## src/rtl/checker_fifo.sv

```systemverilog
// Synchronous FIFO holding expected read data; pointers carry one extra bit
// so full and empty are distinguished without a separate counter.
module checker_fifo #(
   parameter int unsigned DEPTH = 8,
   parameter int unsigned WIDTH = 32
) (
   input  logic             clk,
   input  logic             rst,
   input  logic             clr,
   input  logic             push,
   input  logic             pop,
   input  logic [WIDTH-1:0] din,
   output logic             full,
   output logic             empty,
   output logic [WIDTH-1:0] head
);

   localparam int unsigned AW = $clog2(DEPTH);

   logic [WIDTH-1:0] mem [DEPTH];
   logic [AW:0]      wr_ptr;
   logic [AW:0]      rd_ptr;
   logic             do_push;
   logic             do_pop;

   assign empty   = (wr_ptr == rd_ptr);
   assign full    = (wr_ptr[AW-1:0] == rd_ptr[AW-1:0]) && (wr_ptr[AW] != rd_ptr[AW]);
   assign do_push = push & ~full & ~clr;
   assign do_pop  = pop & ~empty & ~clr;
   assign head    = mem[rd_ptr[AW-1:0]];

   // Pointer update; clear discards all entries.
   always_ff @(posedge clk or posedge rst) begin
      if (rst) begin
         wr_ptr <= '0;
         rd_ptr <= '0;
      end else if (clr) begin
         wr_ptr <= '0;
         rd_ptr <= '0;
      end else begin
         if (do_push) wr_ptr <= wr_ptr + (AW+1)'(1);
         if (do_pop)  rd_ptr <= rd_ptr + (AW+1)'(1);
      end
   end

   // Storage write; contents need no reset because empty masks them.
   always_ff @(posedge clk) begin
      if (do_push) mem[wr_ptr[AW-1:0]] <= din;
   end

endmodule

```

## config.mk

```make
export PLATFORM = ihp-sg13g2
export DESIGN_NAME = checker_fifo
export DESIGN_NICKNAME = d
export VERILOG_FILES = /design/src/rtl/checker_fifo.sv
export SDC_FILE = /design/constraint.sdc
export NUM_CORES = 1
export LEC_CHECK = 0
export BUFFER_PORTS_ARGS = -buffer_cell sg13g2_buf_2
export CELL_PAD_IN_SITES_DETAIL_PLACEMENT = 0
export CELL_PAD_IN_SITES_GLOBAL_PLACEMENT = 1
export CORE_MARGIN = 20
export CORE_UTILIZATION = 45
export CTS_CLUSTER_DIAMETER = 50
export DETAILED_ROUTE_END_ITERATION = 7
export GPL_ROUTABILITY_DRIVEN = 0
export HOLD_SLACK_MARGIN = 0.1
export PLACE_DENSITY_LB_ADDON = 0.1
export SLEW_MARGIN = 25
export SYNTH_ARGS = -nofsm -noshare
export SYNTH_HDL_FRONTEND = slang
export SYNTH_SLANG_ARGS = --single-unit
```

## constraint.sdc

```tcl
create_clock -name clk -period 2.3 [get_ports clk]
set_clock_uncertainty 0.15 [all_clocks]
set_input_delay 0.23 -clock clk [delete_from_list [all_inputs] [get_ports clk]]
set_output_delay 0.23 -clock clk [all_outputs]
set_load 0.02 [all_outputs]
```

# Word-level counts from Yosys, hierarchy flattened

Memory sizes are Yosys's and may differ from the RTL's.
Index checks and enable logic that the tools add are counted.
W data, S select, Z words.

Bits in registers: 8
Memory bits (writable): 256
Memories kept: 1

Memories:

| name | depth | width | rd ports | clocked after memory_dff | wr ports | line | source |
|---|---|---|---|---|---|---|---|
| mem  | 8     | 32    | 1        | 0                        | 1        | 20   | `logic [WIDTH-1:0] mem [DEPTH];` |

Add/subtract/negate cells: 2
Eq/ne operators: 3
Muxes and demuxes: 6
Bitwise operators: 7
Reduce and logical (&&, ||, !) cells: 3

Operators with widths:

| cell                  | number |
|---|---|
| $mux W4               | 4 |
| $add A4 B1 Y4 const B | 2 |
| $and A1 B1 Y1         | 4 |
| $eq A4 B4 Y1          | 1 |
| $reduce_bool A2 Y1    | 2 |
| $eq A3 B3 Y1          | 1 |
| $not A1 Y1            | 3 |
| $mux W1               | 2 |
| $logic_and A1 B1 Y1   | 1 |
| $ne A1 B1 Y1          | 1 |

# Depth between registers and ports, before layout

Gate-level depths: netlist of run 1.

Depth in word-level cells: 7
Depth in mapped cells: 7
Depth with buffers taken out: 4

# Least setup slack after synthesis of run 1

No wires, ideal clock.

Path kind: reg2out
Start point: reg rd_ptr[0]
End point: out head[24]
Arrival: 1083 ps
Required time: 1920 ps
Setup slack: 837 ps
Cell stages (with the launch flop): 6
Buffers on the path: 3
Cell sequence: dfrbpq_1 > buf_8 > buf_2 > buf_2 > mux4_1 > mux2_1

Cells in the longest elaborated chain, start to end: 1

RTL lines:

| element                | line | source |
|---|---|---|
| from (decl)            | 22   | `logic [AW:0] rd_ptr;` |
| from (signal assigned) | 42   | `if (do_pop) rd_ptr <= rd_ptr + (AW+1)'(1);` |
| $mem_v2 Z8 W32         | --   |  |
| to (decl)              | 15   | `output logic [WIDTH-1:0] head` |

No other way between the ends.

# Worst setup path after layout of run 1

Start point: reg rd_ptr[0]
End point: out head[17]

The elaborated chain is that of the path after synthesis.

==> results of run 1 <==
==> worst register-to-register path, stage by stage, from the launching register on <==
cell and delay (ns):
dfrbpq_1 0.24, xor2_1 0.18, nor4_2 0.10, buf_1 0.13
nor4_1 0.17, buf_1 0.18, buf_1 0.34, mux2_1 0.24
==> power breakdown <==
part,switching (mW),internal [mW]
registers,0.201,7.02
clock network,1.59,3.51
logic,0.509,0.863
==> final timing paths <==
kind                       startpoint         end  slack [ns]  cells past startpoint
max                         rd_ptr[0]    head[17]        0.16                      5
min                               clr   wr_ptr[2]        0.14                      4
max reg2reg                 rd_ptr[1]   mem[3][8]        0.45                      7
min reg2reg                mem[1][19]  mem[1][19]        0.16                      1
max in group asynchronous         rst   wr_ptr[1]        1.76                      2
min in group asynchronous         rst   rd_ptr[1]        0.21                      2
==> per-stage QoR <==
| step | power [mW] | instances |
|---|---|---|
| 2_1_floorplan | 8.29 | 1017 |
| 3_3_place_gp | 8.63 | 1074 |
| 3_5_place_dp | 8.64 | 1074 |
| 4_1_cts | 13.8 | 1191 |
| 5_1_grt | 14.1 | 1191 |
| 6_report | 13.7 | 1191 |
==> kinds of logic after synthesis <==
| group | share of synthesized area [%] |
|---|---|
| other | 0.0326 |
| muxes | 34.4 |
| buffers and inverters | 5.00 |
| DFF | 58.0 |
| xor gates and xnor gates | 0.326 |
| AOI/OAI and AO/OA | 0.627 |
| and+or+nand+nor | 1.62 |
==> flip-flops by register name, indices dropped and copies added, names as in the netlist <==
register and count:
rd_ptr 4, wr_ptr 4, mem 256
==> final cells by class <==
type	count	area share, %
sequential	264	47.0
timing repair buffer	179	6.54
inverter	6	0.119
tie	256	6.75
clock buffer	61	9.10
clock inverter	22	0.632
multi-input combinational	403	29.9
==> layout by cell type, fill, tap and decap left out, types with 7 or more instances in the layout <==
master	count
buf_8	14
dlygate4sd3_1	34
inv_1	10
dfrbpq_1	264
buf_1	61
tiehi	256
inv_2	12
buf_16	49
buf_2	80
a21oi_1	7
mux2_1	288
or3_1	10
o21ai_1	7
mux4_1	64
==> repair_timing <==
item / CTS / global route
hold buffers: 34 / 0
resized for setup: 2 / 4
hold endpoints to repair: 263 / 0
gates cloned: 0 / 0
setup endpoints to repair: 4 / 12
==> layer usage <==
metal | share of wire, % | up-vias | routed length [um] | GRT usage [%]
Metal1 | - | 3663 | - | -
Metal2 | 53 | 2834 | 19000 | 16.3
Metal3 | 46 | 21 | 16400 | 11.6
Metal4 | 0.35 | 0 | 125 | 0
Metal5 | 0 | - | 0 | 0
==> impl_metrics.tcl, run 1 <==
set metrics [dict create \
    period_minus_slack_ns 2.14 \
    place_area_sq_mm 0.0243 \
    syn-instance-count 762 \
    insertion_delay_ns 0.31 \
    drc 0 \
    fin_crit_sh_pct 92.9 \
    synth_top_cell_by_area "dfrbpq_1" \
    arrival_ns 1.76 \
    max_freq_mhz 468 \
    p_per_area_mw_per_mm2 497 \
    core_area_sq_mm 0.0487 \
    path_cells "buf_1, buf_1, mux4_1, mux2_1, buf_2" \
    clk_path_buf_depth 3 \
    cpMaxStageDelayCell "buf_1" \
    endpoint_kind "output port" \
    dp_hpwl_um 25300 \
    overflow 0 \
    multi_input_area_sq_mm 0.00824 \
    n_antenna_cell 0 \
    cts_sinks 264 \
    critPathTopFamily "buffers and inverters" \
    yosysSeqAreaShare_pct 58.0 \
    drv_slew 0 \
    final_antenna_net_count 0 \
    drv_fanout 0 \
    peakVddDrop_mv 8.62 \
    grt_pass1_wl_um 54400 \
    layout.area.seq_sq_mm 0.0129 \
    die_w_um 263 \
    synth_ff_type "dfrbpq_1" \
    final_layout_size_suffix_gt1_share_pct 14.0 \
    fin_area_sq_mm 0.0275 \
    hold_path_class "input port to register" \
    syn_area_per_cell_sq_um 29.3 \
    std_cell_rows 58 \
    die_h_um 263 \
    tightestPinTransition_ns 0.412 \
    crit_type "register to output port" \
    path_buf_inv 3 \
    outcome "finished, final reports clean" \
    cts_made_buffers 51 \
    synth_cell_type_count 26 \
    finalSetupViolCount 0 \
    pre_cts_slack_ns 0.252 \
    antenna_found_initial 0 \
    root_buffer "buf_8" \
    synth_area_leaders "dfrbpq_1 58%, mux2_1 23%, mux4_1 11%, buf_8 2.3%, buf_1 1.6%" \
    cp-start-kind "register" \
    tritoncts "built" \
    cts_setup_buffers 0 \
    setup-tns-final_ns 0 \
    portBuffers 70 \
    hold_violations 0 \
    yosysMostFrequentCell "mux2_1" \
    viasPerCell 5.47 \
    synth_commonest_cells "288 x mux2_1, 264 x dfrbpq_1, 64 x mux4_1" \
    tap_cells 0 \
    vias 6518 \
    rsz0062_at_grt "no" \
    ios 71 \
    maxCapViolCount 0 \
    netlist_area_sq_mm 0.0223 \
    cp_common_cell "buf_1" \
    htreeDepth 3 \
    whs_ns 0.145 \
    layout_setup_ws_ns 0.163 \
    ys.warnings.count 1 \
    leakage_nw 1530 \
    clk_pin_slew_worst_paths_ns 0.03 \
    grt_start_max_net_pins 9 \
    synth-seq-cells 264 \
    max_stage_delay_ns 0.40 \
    start_util_pct 45.8 \
    cp_max_fo 7 \
    grt_pass1_vias 7505 \
    syn_to_final_growth_pct 23.5 \
    fin_nets 1198 \
    postLayoutCoreUtil_pct 56.5 \
    maxSlewHeadroom_pct 83.6 \
    routedWlPerCell_um 29.8 \
    required_ns 1.92 \
    drt-initial-drc-count 155 \
    grt.total_usage_pct 6.87 \
    die-area_sq_mm 0.0689 \
    routed_wl_um 35500 \
    firstDrtPassIters 4 \
    synth_top_area_share_pct 58.0 \
    fill_cells 2416 \
]
No activity file was read; power rests on OpenSTA's default activity.
==> inputs of run 2 (changes only) <==
--- a/config.mk
+++ b/config.mk
@@ -14,7 +14,7 @@
 export DETAILED_ROUTE_END_ITERATION = 7
 export GPL_ROUTABILITY_DRIVEN = 0
 export HOLD_SLACK_MARGIN = 0.1
-export PLACE_DENSITY_LB_ADDON = 0.1
+export PLACE_DENSITY = 0.82
 export SLEW_MARGIN = 25
 export SYNTH_ARGS = -nofsm -noshare
 export SYNTH_HDL_FRONTEND = slang
==> impl_metrics.tcl, run 2 (same netlist as run 1, synthesis figures left out) <==
set metrics [dict create \
    period_minus_slack_ns 2.14 \
    max_freq_mhz 467 \
    leakage_nw 1550 \
    grt_start_max_net_pins 9 \
    setup-tns-final_ns 0 \
    fin_nets 1197 \
    root_buffer "buf_8" \
    finalPower_mw 13.1 \
    dp_hpwl_um 26000 \
    largest_reg_flops 256 \
    p_sw_mw 2.22 \
    fill_cells 2416 \
    core_area_sq_mm 0.0487 \
    tap_cells 0 \
    fin_cells 1183 \
    routedWlPerCell_um 30.5 \
    start_util_pct 45.8 \
    finalSetupViolCount 0 \
    firstDrtPassIters 4 \
    clk_pin_slew_worst_paths_ns 0.02 \
    layout.area.seq_sq_mm 0.0129 \
    syn_to_final_growth_pct 21.9 \
    crit_type "register to output port" \
    min_delay_path_depth 3 \
    fin_crit_sh_pct 93.2 \
    grt_util_metal4_pct 0.0566 \
    p_per_area_mw_per_mm2 483 \
    overflow 0 \
    final_layout_size_suffix_gt1_share_pct 13.5 \
    hold_violations 0 \
    clkPwrFrac_pct 34.4 \
    insertion_delay_ns 0.31 \
    htreeDepth 3 \
    die_w_um 263 \
    grtUsagemetal2_pct 17.2 \
    dpl.cell_count 1075 \
    drc 0 \
    drv_slew 0 \
    layout_common_cells "288 x mux2_1, 264 x dfrbpq_1, 256 x tiehi" \
    reg2reg_from "rd_ptr[1]" \
    ios 71 \
    top_usage_layer "Metal2" \
    power_frac_seq_pct 55.0 \
    viasPerCell 5.61 \
    grt_pass1_wl_um 55700 \
    hold_start "clr" \
    vias 6636 \
    ff2ff_setup_slack_ns 0.40 \
    cts_made_buffers 49 \
    antenna_found_initial 0 \
    cp-start-kind "register" \
    n_antenna_cell 0 \
    routed_wl_um 36100 \
    final_common_cell "mux2_1" \
    die-area_sq_mm 0.0689 \
    p_int_mw 10.9 \
    tritoncts "built" \
    die_h_um 263 \
    required_ns 1.92 \
    postLayoutCoreUtil_pct 55.8 \
    switching_share_pct 16.9 \
    endpoint_kind "output port" \
    multi_input_area_sq_mm 0.00824 \
    maxCapViolCount 0 \
    drv_fanout 0 \
    peakVddDrop_mv 4.42 \
    worstHoldEndpoint "rd_ptr[2]" \
    portBuffers 70 \
    cts_sinks 264 \
    combPwrFrac_pct 10.6 \
    rr_worst_depth 6 \
    drt-initial-drc-count 223 \
    maxSlewHeadroom_pct 77.9 \
    final_antenna_net_count 0 \
    r2r-end "mem[6][0]" \
    tightestPinTransition_ns 0.553 \
    arrival_ns 1.76 \
    outcome "finished, final reports clean" \
    std_cell_rows 58 \
    cp_max_fo 8 \
    rsz0062_at_grt "no" \
    hold_path_class "input port to register" \
    grt.total_usage_pct 6.96 \
    clk_path_buf_depth 3 \
    grt_pass1_vias 7578 \
    grt.metal3_usage_pct 11.2 \
]
## run 2: cell count changes in the layout (fill, tap and decap cells not counted), sizes merged
cell,before,now
buf,206,201
inv,28,25
## run 2: worst max path at each step
stage	start	endpoint	slack [ns]	depth (start not counted)
floorplan	rd_ptr[0]	head[24]	0.84	5
global placement	rd_ptr[0]	head[1]	0.45	5
detailed placement	rd_ptr[1]	mem[0][7]	0.40	6
CTS	rd_ptr[0]	head[1]	0.09	5
global route	rd_ptr[1]	head[3]	0.04	6
finish	rd_ptr[1]	head[3]	0.16	6
## run 2: per-layer routing
| layer | wire length (um) | part of all wire, % |
|---|---|---|
| Metal2 | 20000 | 55 |
| Metal3 | 16000 | 44 |
| Metal4 | 149 | 0.41 |
| Metal5 | 0 | 0 |
## run 2: critical path, stage by stage (launching register included)
cell and delay [ns]:
dfrbpq_1 0.27, buf_1 0.21, buf_1 0.23, buf_1 0.30, mux4_1 0.21, mux2_1 0.14
buf_2 0.11
## run 2: power by group through the flow
stage / clock [mW] / combinational, mW / sequential (mW)
3_3_place_gp: 0 / 1.34 / 7.27
5_1_grt: 4.73 / 1.50 / 7.28
4_1_cts: 4.56 / 1.41 / 7.23
3_5_place_dp: 0 / 1.36 / 7.28
6_report: 4.52 / 1.39 / 7.23
2_1_floorplan: 0 / 1.09 / 7.19
## run 2: layout make-up
| cell class | instances | area share [%] |
|---|---|---|
| clock buffer | 55 | 7.98 |
| clock inverter | 19 | 0.507 |
| tie | 256 | 6.84 |
| timing repair buffer | 180 | 6.68 |
| multi-input combinational | 403 | 30.3 |
| sequential | 264 | 47.6 |
| inverter | 6 | 0.120 |
## run 2: what timing repair did
item	4_1_cts	5_1_grt
resized for setup	0	3
hold buffers	34	0
setup buffers	0	0
endpoints found under the hold margin	263	0
setup endpoints to repair	0	6
## run 2: stage by stage
stage	area [sq um]	hold WS [ns]	worst slack (ns)
global route	27200	0.123	0.0351
finish	27200	0.146	0.157
global placement	24300	0.158	0.450
detailed placement	24300	0.159	0.396
CTS	27200	0.118	0.0946
floorplan	24100	0.149	0.837
==> inputs of run 3 (changes only) <==
--- a/config.mk
+++ b/config.mk
@@ -14,7 +14,7 @@
 export DETAILED_ROUTE_END_ITERATION = 7
 export GPL_ROUTABILITY_DRIVEN = 0
 export HOLD_SLACK_MARGIN = 0.1
-export PLACE_DENSITY = 0.82
+export PLACE_DENSITY_LB_ADDON = 0.15
 export SLEW_MARGIN = 25
 export SYNTH_ARGS = -nofsm -noshare
 export SYNTH_HDL_FRONTEND = slang
==> impl_metrics.tcl, run 3 (same netlist as run 1, synthesis figures left out) <==
set metrics [dict create \
    outcome "finished, final reports clean" \
    final_antenna_net_count 0 \
    clk_pin_slew_worst_paths_ns 0.03 \
    dp_hpwl_um 25400 \
    drt-initial-drc-count 158 \
    setup-tns-final_ns 0 \
    crit_type "register to output port" \
    grt_start_max_net_pins 9 \
    tap_cells 0 \
    layout.area.seq_sq_mm 0.0129 \
    ios 71 \
    cts_made_buffers 52 \
    htreeDepth 3 \
    maxSlewHeadroom_pct 72.9 \
    layout_setup_ws_ns 0.172 \
    clk_path_buf_depth 3 \
    rsz0062_at_grt "no" \
    routedWlPerCell_um 30.7 \
    syn_to_final_growth_pct 24.5 \
    finalSetupViolCount 0 \
    portBuffers 70 \
    tritoncts "built" \
    grt_pass1_vias 7764 \
    core_area_sq_mm 0.0487 \
    drc 0 \
    leakage_nw 1530 \
    peakVddDrop_mv 6.85 \
    std_cell_rows 58 \
    fill_cells 2373 \
    required_ns 1.92 \
    hold_violations 0 \
    fin_area_sq_mm 0.0277 \
    die_h_um 263 \
    die_w_um 263 \
    cts_setup_buffers 0 \
    tightestPinTransition_ns 0.679 \
    p_per_area_mw_per_mm2 505 \
    overflow 0 \
    insertion_delay_ns 0.31 \
    fin_nets 1199 \
    n_antenna_cell 0 \
    cts_sinks 264 \
    place_area_sq_mm 0.0243 \
    wl_metal2_um 19700 \
    drv_slew 0 \
    fin_crit_sh_pct 92.5 \
    dr_wl_metal3_um 16900 \
    period_minus_slack_ns 2.13 \
    routed_wl_um 36700 \
    cp_max_fo 8 \
    start_util_pct 45.8 \
    vias 6696 \
    max_freq_mhz 470 \
    multi_input_area_sq_mm 0.00824 \
    drv_fanout 0 \
    grt_pass1_wl_um 56400 \
    grt.total_usage_pct 7.06 \
    endpoint_kind "output port" \
    firstDrtPassIters 4 \
    layout_common_cells "288 x mux2_1, 264 x dfrbpq_1, 256 x tiehi" \
    pre_cts_slack_ns 0.293 \
    final_common_cell "mux2_1" \
    largest_reg_flops 256 \
    routed-wl-metal4_um 183 \
    root_buffer "buf_8" \
    final_layout_size_suffix_gt1_share_pct 14.2 \
    hold_path_class "register to register" \
    die-area_sq_mm 0.0689 \
    arrival_ns 1.75 \
    antenna_found_initial 0 \
    maxCapViolCount 0 \
    cp-start-kind "register" \
    viasPerCell 5.60 \
]
## run 3: final cells by class
type	instances	area share (%)
Inverter	6	0.118
Sequential cell	264	46.6
Clock inverter	20	0.549
Clock buffer	67	9.70
Multi-Input combinational cell	403	29.7
Tie cell	256	6.70
Timing Repair Buffer	179	6.64
## run 3: final timing paths
path / slack, ns / depth (start not counted) / from / to
min in group asynchronous: 0.19 / 2 / rst / rd_ptr[3]
worst min-delay path: 0.16 / 1 / mem[0][14] / mem[0][14]
worst max-delay path: 0.17 / 5 / rd_ptr[0] / head[27]
worst min register to register: 0.16 / 1 / mem[0][14] / mem[0][14]
max in group asynchronous: 1.79 / 2 / rst / wr_ptr[2]
worst max register to register: 0.30 / 6 / wr_ptr[2] / mem[3][15]
## run 3: layer usage
metal,GRT usage [%],up-vias,part of all wire (%)
Metal2,17.1,3027,54
Metal1,-,3654,-
Metal5,0,-,0
Metal3,11.6,15,46
Metal4,0,0,0.50
## run 3: critical path, cell delays in order (launching register included)
cell      delay, ns
dfrbpq_1       0.22
buf_1          0.21
buf_1          0.41
mux4_1         0.33
mux2_1         0.16
buf_2          0.12
## run 3: stage by stage
| stage | hold slack (ns) | std cells | total power [mW] | util, % |
|---|---|---|---|---|
| 3_5_place_dp | 0.159 | 1073 | 8.64 | 49.9 |
| 6_report | 0.164 | 1195 | 14.0 | 56.9 |
| 5_1_grt | 0.171 | 1195 | 14.4 | 56.9 |
| 2_1_floorplan | 0.149 | 1017 | 8.29 | - |
| 4_1_cts | 0.168 | 1195 | 14.1 | 56.9 |
| 3_3_place_gp | 0.158 | 1073 | 8.63 | 49.9 |
## run 3: repair_timing
action / in CTS / in global routing
endpoints found under the setup margin: 0 / 9
endpoints found under the hold margin: 264 / 0
gates resized for setup: 0 / 4
hold buffers: 35 / 0
## run 3: power by group
part	internal, mW	total, mW	switching [mW]
Combinational	0.863	1.39	0.522
Sequential	7.02	7.22	0.204
Clock	3.76	5.41	1.65
Total	11.6	14.0	2.38
